==> config.mk <==
export PLATFORM = ihp-sg13g2
export DESIGN_NAME = multicycle_controller
export DESIGN_NICKNAME = d
export VERILOG_FILES = /design/src/rtl/mc_ctrl_pkg.sv /design/src/rtl/multicycle_controller_alu_decoder.sv /design/src/rtl/multicycle_controller.sv
export SDC_FILE = /design/constraint.sdc
export NUM_CORES = 1
export LEC_CHECK = 0
export BUFFER_PORTS_ARGS = -buffer_cell sg13g2_buf_2
export CAP_MARGIN = 20
export CORE_MARGIN = 18
export CORE_UTILIZATION = 40
export CTS_CLUSTER_SIZE = 4
export DETAILED_ROUTE_END_ITERATION = 8
export HOLD_SLACK_MARGIN = 0.08
export SLEW_MARGIN = 10
export SYNTH_ARGS = -nofsm -noshare
export SYNTH_HDL_FRONTEND = slang
export SYNTH_HIERARCHICAL = 1
export SYNTH_SLANG_ARGS = --single-unit
==> constraint.sdc <==
create_clock -name clk -period 3.22 [get_ports clk]
set_input_delay 0.644 -clock clk [delete_from_list [all_inputs] [get_ports clk]]
set_output_delay 0.644 -clock clk [all_outputs]
set_load 0.02 [all_outputs]
==> src/rtl/mc_ctrl_pkg.sv <==
// Shared types and encodings for the multicycle MIPS controller.
package mc_ctrl_pkg;

  typedef enum logic [3:0] {
    S_FETCH,
    S_DECODE,
    S_MEMADR,
    S_MEMRD,
    S_MEMWB,
    S_MEMWR,
    S_EXECUTE,
    S_ALUWB,
    S_BRANCH,
    S_ADDIEX,
    S_ADDIWB,
    S_JUMP,
    S_TRAP
  } state_t;

  typedef enum logic [1:0] {
    ADD   = 2'b00,
    SUB   = 2'b01,
    FUNCT = 2'b10
  } aluop_t;

  localparam logic [5:0] OP_RTYPE = 6'b000000;
  localparam logic [5:0] OP_LW    = 6'b100011;
  localparam logic [5:0] OP_SW    = 6'b101011;
  localparam logic [5:0] OP_BEQ   = 6'b000100;
  localparam logic [5:0] OP_ADDI  = 6'b001000;
  localparam logic [5:0] OP_J     = 6'b000010;

  localparam logic [5:0] FN_ADD = 6'b100000;
  localparam logic [5:0] FN_SUB = 6'b100010;
  localparam logic [5:0] FN_AND = 6'b100100;
  localparam logic [5:0] FN_OR  = 6'b100101;
  localparam logic [5:0] FN_SLT = 6'b101010;

  localparam logic [2:0] ALUC_ADD = 3'b010;
  localparam logic [2:0] ALUC_SUB = 3'b110;
  localparam logic [2:0] ALUC_AND = 3'b000;
  localparam logic [2:0] ALUC_OR  = 3'b001;
  localparam logic [2:0] ALUC_SLT = 3'b111;

  typedef struct packed {
    logic       pcwrite;
    logic       branch;
    logic       iord;
    logic       memwrite;
    logic       irwrite;
    logic       regwrite;
    logic       regdst;
    logic       mem2reg;
    logic       alusrca;
    logic [1:0] alusrcb;
    logic [1:0] pcsrc;
    aluop_t     aluop;
  } ctrl_t;

  // Control word for a state; last marks the final dwell cycle of FETCH.
  function automatic ctrl_t decode_ctrl(input state_t s, input logic last);
    ctrl_t c;
    c = '0;
    c.aluop = ADD;
    case (s)
      S_FETCH: begin
        c.alusrcb = 2'b01;
        c.irwrite = last;
        c.pcwrite = last;
      end
      S_DECODE:  c.alusrcb = 2'b11;
      S_MEMADR: begin
        c.alusrca = 1'b1;
        c.alusrcb = 2'b10;
      end
      S_MEMRD:   c.iord = 1'b1;
      S_MEMWB: begin
        c.mem2reg  = 1'b1;
        c.regwrite = 1'b1;
      end
      S_MEMWR: begin
        c.iord     = 1'b1;
        c.memwrite = 1'b1;
      end
      S_EXECUTE: begin
        c.alusrca = 1'b1;
        c.aluop   = FUNCT;
      end
      S_ALUWB: begin
        c.regdst   = 1'b1;
        c.regwrite = 1'b1;
      end
      S_BRANCH: begin
        c.alusrca = 1'b1;
        c.aluop   = SUB;
        c.pcsrc   = 2'b01;
        c.branch  = 1'b1;
      end
      S_ADDIEX: begin
        c.alusrca = 1'b1;
        c.alusrcb = 2'b10;
      end
      S_ADDIWB:  c.regwrite = 1'b1;
      S_JUMP: begin
        c.pcsrc   = 2'b10;
        c.pcwrite = 1'b1;
      end
      default: ;
    endcase
    return c;
  endfunction

endpackage

==> src/rtl/multicycle_controller_alu_decoder.sv <==
// ALU sub-decoder: ALUOp plus Funct field to a 3-bit ALUControl code.
module mc_alu_decoder
  import mc_ctrl_pkg::*;
(
  input  logic [1:0] i_aluop,
  input  logic [5:0] i_funct,
  output logic [2:0] o_alucontrol
);

  always_comb begin
    o_alucontrol = ALUC_ADD;
    case (i_aluop)
      ADD: o_alucontrol = ALUC_ADD;
      SUB: o_alucontrol = ALUC_SUB;
      FUNCT: begin
        case (i_funct)
          FN_ADD:  o_alucontrol = ALUC_ADD;
          FN_SUB:  o_alucontrol = ALUC_SUB;
          FN_AND:  o_alucontrol = ALUC_AND;
          FN_OR:   o_alucontrol = ALUC_OR;
          FN_SLT:  o_alucontrol = ALUC_SLT;
          default: o_alucontrol = ALUC_ADD;
        endcase
      end
      default: o_alucontrol = ALUC_ADD;
    endcase
  end

endmodule

==> src/rtl/multicycle_controller.sv <==
// Multicycle MIPS control FSM (lw, sw, R-type, beq, addi, j) with MEM_LAT memory dwell.
// Define MC_CTRL_ILLEGAL_TRAP_EN to trap unknown opcodes and expose the Illegal output.
module multicycle_controller
  import mc_ctrl_pkg::*;
#(
  parameter int unsigned MEM_LAT = 1
) (
  input  logic       clk,
  input  logic       reset,
  input  logic [5:0] OP,
  input  logic [5:0] Funct,
  input  logic       Zero,
  output logic       PCEn,
  output logic       IorD,
  output logic       MemWrite,
  output logic       IRWrite,
  output logic       RegWrite,
  output logic       RegDst,
  output logic       Mem2Reg,
  output logic       ALUSrcA,
  output logic [1:0] ALUSrcB,
  output logic [1:0] PCSrc,
`ifdef MC_CTRL_ILLEGAL_TRAP_EN
  output logic       Illegal,
`endif
  output logic [2:0] ALUControl
);

  localparam logic [3:0] LAT_M1 = 4'(MEM_LAT - 1);

  state_t     r_state;
  logic [3:0] r_cnt;
  ctrl_t      r_ctrl;
`ifdef MC_CTRL_ILLEGAL_TRAP_EN
  logic       r_illegal;
`endif

  state_t     w_nstate;
  logic [3:0] w_ncnt;
  logic       w_last;
  logic       w_nlast;
  logic [2:0] w_alucontrol;

  always_comb begin
    w_last   = (r_cnt == LAT_M1);
    w_nstate = r_state;
    case (r_state)
      S_FETCH:  if (w_last) w_nstate = S_DECODE;
      S_DECODE: begin
        case (OP)
          OP_LW, OP_SW: w_nstate = S_MEMADR;
          OP_RTYPE:     w_nstate = S_EXECUTE;
          OP_BEQ:       w_nstate = S_BRANCH;
          OP_ADDI:      w_nstate = S_ADDIEX;
          OP_J:         w_nstate = S_JUMP;
`ifdef MC_CTRL_ILLEGAL_TRAP_EN
          default:      w_nstate = S_TRAP;
`else
          default:      w_nstate = S_FETCH;
`endif
        endcase
      end
      S_MEMADR:  w_nstate = (OP == OP_SW) ? S_MEMWR : S_MEMRD;
      S_MEMRD:   if (w_last) w_nstate = S_MEMWB;
      S_MEMWB:   w_nstate = S_FETCH;
      S_MEMWR:   if (w_last) w_nstate = S_FETCH;
      S_EXECUTE: w_nstate = S_ALUWB;
      S_ALUWB:   w_nstate = S_FETCH;
      S_BRANCH:  w_nstate = S_FETCH;
      S_ADDIEX:  w_nstate = S_ADDIWB;
      S_ADDIWB:  w_nstate = S_FETCH;
      S_JUMP:    w_nstate = S_FETCH;
      S_TRAP:    w_nstate = S_TRAP;
      default:   w_nstate = S_FETCH;
    endcase
    w_ncnt  = (w_nstate != r_state) ? '0 : r_cnt + 4'd1;
    w_nlast = (w_ncnt == LAT_M1);
  end

  // Outputs are registered from the next state, so the reset value must already
  // be the FETCH/cnt=0 control word (IRWrite/PCWrite set when MEM_LAT is 1).
  always_ff @(posedge clk or posedge reset) begin
    if (reset) begin
      r_state   <= S_FETCH;
      r_cnt     <= '0;
      r_ctrl    <= decode_ctrl(S_FETCH, LAT_M1 == 4'd0);
`ifdef MC_CTRL_ILLEGAL_TRAP_EN
      r_illegal <= 1'b0;
`endif
    end else begin
      r_state   <= w_nstate;
      r_cnt     <= w_ncnt;
      r_ctrl    <= decode_ctrl(w_nstate, w_nlast);
`ifdef MC_CTRL_ILLEGAL_TRAP_EN
      r_illegal <= (w_nstate == S_TRAP);
`endif
    end
  end

  mc_alu_decoder u_alu_dec (
    .i_aluop      (r_ctrl.aluop),
    .i_funct      (Funct),
    .o_alucontrol (w_alucontrol)
  );

  // Write strobes are gated so they are low for the whole reset assertion.
  assign PCEn       = ~reset & (r_ctrl.pcwrite | (r_ctrl.branch & Zero));
  assign IRWrite    = ~reset & r_ctrl.irwrite;
  assign RegWrite   = ~reset & r_ctrl.regwrite;
  assign MemWrite   = ~reset & r_ctrl.memwrite;
  assign IorD       = r_ctrl.iord;
  assign RegDst     = r_ctrl.regdst;
  assign Mem2Reg    = r_ctrl.mem2reg;
  assign ALUSrcA    = r_ctrl.alusrca;
  assign ALUSrcB    = r_ctrl.alusrcb;
  assign PCSrc      = r_ctrl.pcsrc;
  assign ALUControl = w_alucontrol;
`ifdef MC_CTRL_ILLEGAL_TRAP_EN
  assign Illegal    = r_illegal;
`endif

endmodule

==> results by group, run 1 <==
Worst hold path
  • Worst hold path cell count: 1
  • Min-delay worst type: reg -> reg

Clocking
  • Post-cts sizing count: 0
  • Max H-tree Level: 2
  • CTS buffer count: 5
  • Setup bufs post-CTS: 0
  • Post-CTS Hold Fix Bufs: 0
  • Root Driver: buf_4
  • Clock Path Buffers: 2
  • Clk Latency, worst-skew pair: 0.19 ns
  • CTS tree: built
  • Num Clock Sinks: 21
  • Worst-path clk slew: 0.04 ns

Global route
  • First-pass GRT wire length: 6840 microns
  • Largest net degree at the start of global routing: 9
  • GR Util All Layers: 4.93%
  • Initial antenna violation count: 0
  • Vias in the first global route: 1143
  • Total grt overflow: 0

Power
  • Pwr/cell area: 312 nW/um^2
  • Maximum vdd drop: 1.56 mV
  • Pleak: 183 nW

Layout
  • Fin nets: 198
  • Most frequent cells in the layout: 29 x buf_2, 21 x dfrbpq_1, 16 x nor2_1, 15 x nand2_1, 12 x nand2b_1
  • Area grow syn2layout: 13.4%
  • Post-Layout Cell Count: 184
  • Commonest non-fill, non-tap cell in the layout: buf_2
  • N_diodes: 0
  • Share of cells above drive strength 1: 23.9%

Timing
  • Fin crit share: 56.3%
  • Max-slew headroom: 86.9%
  • Final min period: 1.81 ns
  • Setup Viol. Count Final: 0
  • Clock skew: 0.00238 ns
  • Slew Limit Fails: 0
  • Fmax: 551 MHz
  • Setup ws final: 1.41 ns
  • Worst slew pin tran: 0.327 ns
  • Max-fanout violation count: 0
  • RSZ-0062 raised after global routing: false
  • Endpoints failing hold: 0
  • Setup TNS: 0 ns

Outcome
  • Status: finished, final reports clean

Die
  • Core area: 5380 sq um
  • Die ar.: 12400 sq um
  • FP Rows: 19
  • Die H: 112 microns
  • TAP cells: 0
  • Starting Density: 42.5%
  • I/O pin count: 30
  • Chip Width: 112 microns

Place
  • # port buffers: 29
  • HPWL after DPL: 3370 microns
  • DP Cell Count: 176
  • Placer Congestion: 0.487
  • Pre-CTS setup slack: 1.41 ns

Detailed routing
  • WL final: 4210 microns
  • Detail Route Antenna Nets: 0
  • Per-cell routed wire length: 22.9 microns
  • First-pass DRT Iterations: 4
  • Vias per std cell: 6.15
  • DRC: 0
  • Initial DRC Count: 106
  • Vias: 1132

Logic synthesis
  • Sequential-to-total area share from yosys stat: 45.0%
  • Mapped Cells: 149
  • Ys Warns: 4
  • Synth cell types: 34
  • Mapped cell area: 2280 sq um
  • Syn Nets: 164
  • Synthesized flop and latch total: 21
  • Synth Flop Type: dfrbpq_1
  • Mapped Avg Cell Area: 15.3 sq um

Setup path
  • Setup crit start kind: primary input
  • Crit Path Class: in -> out
  • Maximum fanout along the worst path: 3
  • Setup crit end kind: output pin
  • Req. time, crit path: 2.58 ns
  • Arrival time worst endpoint: 1.17 ns
  • Worst R2R Path Depth: 6

Run
  • Max_cap viols: 0
==> sequential cells by signal (all words and copies together), names as in the netlist <==
| name | cells |
|---|---|
| PCSrc | 1 |
| r_state | 4 |
| IorD | 1 |
| r_ctrl | 6 |
| r_cnt | 4 |
| RegDst | 1 |
| ALUSrcA | 1 |
| ALUSrcB | 2 |
| Mem2Reg | 1 |
==> area by class of cell <==
type	instances	area, sq um
clock buffer	5	72.6
clock inverter	3	16.3
fill	340	2790
inverter	9	50.8
multi-input combinational	112	1120
sequential	21	1030
timing repair buffer	34	299
==> final timing paths <==
kind,from,end,slack (ns)
worst max-delay path,Funct[4],ALUControl[1],1.41
worst min-delay path,r_cnt[0]$_DFF_PP0_,r_cnt[0]$_DFF_PP0_,0.36
worst min register to register,r_cnt[0]$_DFF_PP0_,r_cnt[0]$_DFF_PP0_,0.36
worst max register to register,r_cnt[0]$_DFF_PP0_,r_ctrl[14]$_DFF_PP1_,1.81
min in group asynchronous,reset,Mem2Reg$_DFF_PP0_,0.84
max in group asynchronous,reset,ALUSrcA$_DFF_PP0_,2.09
==> report_power, final <==
group | internal (mW) | switching [mW] | total [mW]
clock network | 0.0599 | 0.0566 | 0.117
logic | 0.103 | 0.134 | 0.238
registers | 0.431 | 0.0226 | 0.453
==> per-layer routing <==
layer / wire, microns / up-vias / GRT usage, %
Metal1: - / 586 / -
Metal2: 2160 / 522 / 12.7
Metal3: 1940 / 24 / 7.68
Metal4: 111 / 0 / 0
Metal5: 0 / - / 0
==> critical path: stages <==
cell and delay (ns):
buf_2 0.06, nor2_2 0.04, nand3_1 0.14, or4_1 0.19
buf_2 0.10
==> metrics by stage <==
stage	instance area, sq um	total power [mW]	utilization, %	hold slack [ns]
after floorplan	2280	0.638	-	0.318
after global placement	2500	0.692	46.5	0.342
after detailed placement	2500	0.694	46.5	0.355
after CTS	2590	0.813	48.2	0.370
after global routing	2590	0.854	48.2	0.401
final	2590	0.808	48.2	0.364
==> cell families after synthesis <==
kind of cell / after synthesis / synth area share, %
buf+inv: 16 / 5.80
mux: 2 / 1.59
xor+xnor: 6 / 3.81
compound gates: 23 / 10.4
simple gates: 81 / 33.4
flops: 21 / 45.0
==> cell usage after synthesis, types with 2 or more instances <==
cell / count / share of area [%]
nor3_1: 4 / 1.6
o21ai_1: 8 / 3.2
a22oi_1: 3 / 1.4
nand2_1: 15 / 4.8
a221oi_1: 2 / 1.3
inv_1: 8 / 1.9
or4_1: 2 / 1.3
dfrbpq_1: 21 / 45
buf_1: 4 / 1.3
a21oi_1: 7 / 2.8
nand4_1: 2 / 0.95
and2_1: 5 / 2.0
mux2_1: 2 / 1.6
a21o_1: 2 / 1.1
xor2_1: 4 / 2.5
nor4_2: 3 / 2.9
nor2_1: 16 / 5.1
or2_1: 2 / 0.79
nand2b_1: 12 / 4.8
nand3_1: 7 / 2.8
buf_4: 2 / 1.3
nor2b_1: 5 / 2.0
xnor2_1: 2 / 1.3
Note: power is estimated with default switching activity, not from simulation.
==> run 2, diff against run 1 <==
--- a/config.mk
+++ b/config.mk
@@ -5,6 +5,7 @@
 export SDC_FILE = /design/constraint.sdc
 export NUM_CORES = 1
 export LEC_CHECK = 0
+export ABC_AREA = 1
 export BUFFER_PORTS_ARGS = -buffer_cell sg13g2_buf_2
 export CAP_MARGIN = 20
 export CORE_MARGIN = 18
==> constraint.sdc (replaced) <==
create_clock -name clk -period 1.5 [get_ports clk]
set_input_delay 0.3 -clock clk [delete_from_list [all_inputs] [get_ports clk]]
set_output_delay 0.3 -clock clk [all_outputs]
set_load 0.02 [all_outputs]
==> results by group, run 2 <==
Outcome
  • Status: finished, final reports clean

Worst hold path
  • Worst Hold Launch: r_cnt[0]$_DFF_PP0_
  • Worst hold path cell count: 1
  • Min-Delay Endpoint: r_cnt[0]$_DFF_PP0_
  • Min-delay worst type: reg -> reg

Setup path
  • Req. time, crit path: 1.57 ns
  • Setup crit end kind: flop
  • R2r endpoint: r_ctrl[14]$_DFF_PP1_
  • Setup crit start kind: flop
  • Arrival time worst endpoint: 1.40 ns
  • Worst R2R Setup Slack: 0.17 ns
  • Maximum fanout along the worst path: 4
  • Worst R2R Path Depth: 11
  • Worst Setup SP: r_state[1]$_DFF_PP0_
  • Reg2Reg Launch Point: r_state[1]$_DFF_PP0_
  • Crit Path Class: reg -> reg

Logic synthesis
  • Synthesized flop and latch total: 21
  • Share of the synthesized area in the top cell type: 46.6%
  • Mapped cell area: 2210 sq um
  • Mapped Cells: 161
  • Synth cell types: 22
  • Mapped Avg Cell Area: 13.7 sq um
  • Syn Nets: 176
  • Top post-synthesis cells by count: 34 x nand2_1, 24 x inv_1, 21 x dfrbpq_1, 15 x nor2_1, 11 x nand3_1
  • Yosys top cell by area: dfrbpq_1
  • Sequential-to-total area share from yosys stat: 46.6%
  • Synth top area cells: dfrbpq_1 47%, nand2_1 11%, inv_1 5.9%, nor2_1 4.9%, nor2_2 4.9%
  • Most common cell in the netlist: nand2_1
  • Synth Flop Type: dfrbpq_1
  • Ys Warns: 4

Die
  • Die H: 110 microns
  • FP Rows: 19
  • TAP cells: 0
  • Core area: 5310 sq um
  • Starting Density: 41.6%
  • I/O pin count: 30
  • Chip Width: 110 microns
  • Die ar.: 12200 sq um

Clocking
  • Setup bufs post-CTS: 0
  • Clk Latency, worst-skew pair: 0.18 ns
  • CTS tree: built
  • Worst-path clk slew: 0.04 ns
  • Root Driver: buf_4
  • Clock Path Buffers: 2
  • Post-cts sizing count: 0
  • Num Clock Sinks: 21
  • CTS buffer count: 5
  • Max H-tree Level: 2
  • Post-CTS Hold Fix Bufs: 0

Timing
  • Setup Viol. Count Final: 0
  • Fin crit share: 88.9%
  • Clock skew: 0.00146 ns
  • Max-slew headroom: 92.5%
  • Final min period: 1.33 ns
  • RSZ-0062 raised after global routing: true
  • Max-fanout violation count: 0
  • Endpoints failing hold: 0
  • Slew Limit Fails: 0
  • Hold Slack: 0.308 ns
  • Fmax: 750 MHz
  • Worst slew pin tran: 0.188 ns

Global route
  • First-pass GRT wire length: 6370 microns
  • Largest net degree at the start of global routing: 8
  • Total grt overflow: 0
  • Initial antenna violation count: 0
  • GR Util All Layers: 4.73%
  • Vias in the first global route: 1069

Detailed routing
  • WL final: 3880 microns
  • First-pass DRT Iterations: 4
  • DRC: 0
  • Metal3 wire len: 1680 microns
  • Metal2 Wirelength: 2160 microns
  • Per-cell routed wire length: 19.7 microns
  • Initial DRC Count: 69
  • Vias per std cell: 5.34
  • Detail Route Antenna Nets: 0
  • DR WL Metal4: 43 microns
  • Vias: 1052

Layout
  • Largest Register: r_ctrl
  • N_diodes: 0
  • Util after Layout: 48.2%
  • Post-Layout Cell Count: 197
  • Fin nets: 211
  • Max FFs per register: 6
  • Share of cells above drive strength 1: 32.0%
  • Area grow syn2layout: 15.9%
  • Post-route cell area: 2560 sq um
  • Most frequent cells in the layout: 34 x nand2_1, 29 x buf_2, 27 x inv_1, 21 x dfrbpq_1, 15 x nor2_1
  • Commonest non-fill, non-tap cell in the layout: nand2_1
  • Regs by FF count: r_ctrl: 6 flops, r_cnt: 4 flops, r_state: 4 flops
  • Filler instances: 327

Place
  • HPWL after DPL: 3320 microns
  • Placer Congestion: 0.510
  • DP Cell Count: 189
  • # port buffers: 29
  • Placed Area: 2460 sq um

Power
  • Pleak: 183 nW
  • Pwr/cell area: 714 nW/um^2
  • Maximum vdd drop: 4.16 mV
  • Final Total Pwr: 1.82 mW

Run
  • Max_cap viols: 0
run 2: changes by cell type after synthesis, sizes merged, moves of 4 or more:
cell and change:
nand2 +25, and2 -5, nor3 +4, xor2 -4
nor2 +8, nand3 +4, nand2b -7, inv +19
o21ai -6
run 2: logic make-up after synthesis:
logic type,count (synthesis),synth area share (%)
AO/OA/AOI/OAI,9,3.86
AND/OR/NAND/NOR,99,40.5
flip-flops,21,46.6
buffers and inverters,32,9.05
run 2: worst max-delay path: stages, from the launching register on:
cell and delay [ns]:
dfrbpq_1 0.23, inv_1 0.10, nand2_1 0.06, nor2_1 0.05
a21oi_1 0.09, inv_1 0.06, nor3_2 0.12, inv_1 0.07
nor2_1 0.09, nand3_1 0.12, nor2_1 0.13, a21oi_1 0.09
run 2: worst max-delay path by stage:
stage / end / slack [ns] / depth (start not counted)
floorplan: r_ctrl[14]$_DFF_PP1_ / 0.30 / 9
global placement: r_cnt[2]$_DFF_PP0_ / 0.07 / 9
detailed placement: r_cnt[3]$_DFF_PP0_ / 0.04 / 9
CTS: ALUSrcA$_DFF_PP0_ / 0.17 / 12
global route: r_ctrl[14]$_DFF_PP1_ / -0.009 / 11
finish: r_ctrl[14]$_DFF_PP1_ / 0.17 / 11
run 2: routing by layer:
layer   vias up  part of all wire [%]  GRT usage (%)
Metal3       13                    43           7.13
Metal1      578                     -              -
Metal2      461                    56           12.5
Metal4        0                   1.1              0
Metal5        -                     0              0
run 2: report_power, final:
part           total (mW)  switching [mW]  internal (mW)
clock network       0.240           0.111          0.128
logic               0.583           0.360          0.223
registers            1.00          0.0476          0.954
total                1.82           0.519           1.30
run 2: stage by stage:
step	worst slack (ns)	TNS, ns
4_1_cts	0.174	0
2_1_floorplan	0.298	0
6_report	0.166	0
3_3_place_gp	0.0693	0
5_1_grt	-0.00941	-0.00941
3_5_place_dp	0.0438	0
run 2: layout make-up:
type                    count  area [sq um]  area share [%]
flip-flops and latches     21          1030            40.2
multi-input cells         108           983            38.5
repair buffers             32           285            11.1
inverters                  28           171            6.67
clock buffers               5          72.6            2.84
clock inverters             3          16.3           0.639
==> run 3, diff against run 2 <==
--- a/config.mk
+++ b/config.mk
@@ -8,11 +8,14 @@
 export ABC_AREA = 1
 export BUFFER_PORTS_ARGS = -buffer_cell sg13g2_buf_2
 export CAP_MARGIN = 20
+export CELL_PAD_IN_SITES_DETAIL_PLACEMENT = 2
+export CELL_PAD_IN_SITES_GLOBAL_PLACEMENT = 2
 export CORE_MARGIN = 18
-export CORE_UTILIZATION = 40
+export CORE_UTILIZATION = 31
+export CTS_BUF_LIST = sg13g2_buf_4 sg13g2_buf_8
 export CTS_CLUSTER_SIZE = 4
 export DETAILED_ROUTE_END_ITERATION = 8
-export HOLD_SLACK_MARGIN = 0.08
+export PLACE_DENSITY_LB_ADDON = 0.1
 export SLEW_MARGIN = 10
 export SYNTH_ARGS = -nofsm -noshare
 export SYNTH_HDL_FRONTEND = slang
==> results by group, run 3 (synthesis gave the netlist of run 2 again) <==
Outcome
  • Status: finished, final reports clean

Setup path
  • Setup crit start kind: flop
  • Req. time, crit path: 1.56 ns
  • Arrival time worst endpoint: 1.43 ns
  • Maximum fanout along the worst path: 5
  • Worst R2R Path Depth: 14
  • Worst path bufs/invs: 1
  • Crit Path Class: reg -> reg
  • Worst R2R Setup Slack: 0.13 ns
  • Crit-path cells: nor2_2, nand2_2, buf_1, nor2_2, nor2b_1, nand2_1, nor2b_2, nand2_2, nand2_1, nand2_1, nand2_1, nor2_2, nand3_1, a21oi_1
  • Stages on the worst setup path: 14
  • Largest delay share family, worst path: simple AND/OR/NAND/NOR gates
  • Max incr delay on CP: 0.21 ns
  • Setup crit end kind: flop
  • Max stage delay cell, worst path: dfrbpq_1
  • CP most frequent cell: nand2_1

Detailed routing
  • Detail Route Antenna Nets: 0
  • WL final: 4830 microns
  • DRC: 0
  • Vias per std cell: 5.48
  • Initial DRC Count: 38
  • Vias: 1113
  • Metal3 wire len: 2060 microns
  • DR WL Metal4: 89 microns
  • Per-cell routed wire length: 23.8 microns
  • First-pass DRT Iterations: 4
  • Metal2 Wirelength: 2690 microns

Clocking
  • Root Driver: buf_4
  • Clk Latency, worst-skew pair: 0.19 ns
  • CTS buffer count: 5
  • Num Clock Sinks: 21
  • Worst-path clk slew: 0.04 ns
  • CTS tree: built
  • Clock Path Buffers: 2
  • Max H-tree Level: 2

Global route
  • Vias in the first global route: 1179
  • Largest net degree at the start of global routing: 9
  • Total grt overflow: 0
  • Initial antenna violation count: 0
  • First-pass GRT wire length: 7520 microns
  • GR Util All Layers: 4.77%

Power
  • Clk pwr share: 13.0%
  • P_int: 1.34 mW
  • Reg power frac: 52.9%
  • Gate power share: 34.0%
  • Maximum vdd drop: 3.07 mV
  • Final Total Pwr: 1.91 mW
  • Switching pwr: 0.574 mW
  • Sw Ratio: 30.1%
  • Pleak: 279 nW
  • Pwr/cell area: 729 nW/um^2

Timing
  • Max-fanout violation count: 0
  • Setup Viol. Count Final: 0
  • Fmax: 731 MHz
  • Fin crit share: 91.2%
  • Final min period: 1.37 ns
  • Worst slew pin tran: 0.217 ns
  • Clock skew: 0.00468 ns
  • Slew Limit Fails: 0
  • Endpoints failing hold: 0
  • Max-slew headroom: 91.4%

Layout
  • Share of cells above drive strength 1: 35.0%
  • Regs by FF count: r_ctrl: 6 flops, r_cnt: 4 flops, r_state: 4 flops
  • Post-route cell area: 2620 sq um
  • Largest Register: r_ctrl
  • Most frequent cells in the layout: 33 x nand2_1, 29 x buf_2, 26 x inv_1, 17 x dfrbpq_1, 13 x nor2_1
  • N_diodes: 0
  • Area grow syn2layout: 18.7%
  • Fin nets: 217
  • Max FFs per register: 6
  • Commonest non-fill, non-tap cell in the layout: nand2_1

Die
  • Starting Density: 31.6%
  • Die ar.: 14500 sq um
  • Chip Width: 120 microns
  • Die H: 120 microns
  • Core area: 6990 sq um
  • TAP cells: 0
  • I/O pin count: 30
  • FP Rows: 22

Place
  • # port buffers: 29
  • Placer Congestion: 0.447
  • Placed Area: 2470 sq um
  • HPWL after DPL: 4120 microns

Worst hold path
  • Worst hold path cell count: 1
  • Min-delay worst type: reg -> reg

Run
  • Max_cap viols: 0
run 3: cell count changes in the layout (fill, tap and decap cells not counted), sizes merged:
cell,change
buf,+6
run 3: timing repair:
| item | in CTS | in global routing |
|---|---|---|
| setup endpoints to repair | 0 | 6 |
| setup buffers | 0 | 5 |
| gates resized for setup | 0 | 9 |
| hold buffers | 0 | 0 |
run 3: per-stage QoR:
stage          hold WS, ns  TNS (ns)  setup WS (ns)  cells  util (%)
6_report             0.316         0          0.133    203      37.5
5_1_grt              0.344   -0.0109        -0.0101    203      37.5
4_1_cts              0.317         0         0.0979    198      36.6
3_5_place_dp         0.307         0         0.0312    190      35.4
3_3_place_gp         0.297         0         0.0813    190      35.4
2_1_floorplan        0.274         0          0.298    161         -
run 3: layout make-up:
type                       count  area (sq um)
multi-input combinational    108           994
sequential                    21          1040
fill                         496          4370
timing repair buffer          38           328
clock buffer                   5          72.6
clock inverter                 3          16.3
inverter                      28           172
run 3: worst paths after layout:
check,startpoint,end
setup / recovery,r_cnt[0]$_DFF_PP0_,r_ctrl[14]$_DFF_PP1_
hold / removal,r_cnt[0]$_DFF_PP0_,r_cnt[0]$_DFF_PP0_
setup reg to reg,r_cnt[0]$_DFF_PP0_,r_ctrl[14]$_DFF_PP1_
hold reg to reg,r_cnt[0]$_DFF_PP0_,r_cnt[0]$_DFF_PP0_
max in group asynchronous,reset,r_cnt[0]$_DFF_PP0_
min in group asynchronous,reset,ALUSrcB[1]$_DFF_PP0_
run 3: power groups by stage:
stage          clock network [mW]  logic, mW  registers [mW]
6_report                    0.249      0.650            1.01
5_1_grt                     0.278      0.740            1.02
2_1_floorplan                   0      0.431            1.01
4_1_cts                     0.259      0.629            1.01
3_5_place_dp                    0      0.627            1.01
3_3_place_gp                    0      0.604            1.01
run 3: layer usage:
layer / GRT usage [%] / part of all wire (%)
Metal3: 6.97 / 43
Metal2: 12.8 / 56
Metal4: 0 / 1.8
Metal5: 0 / 0
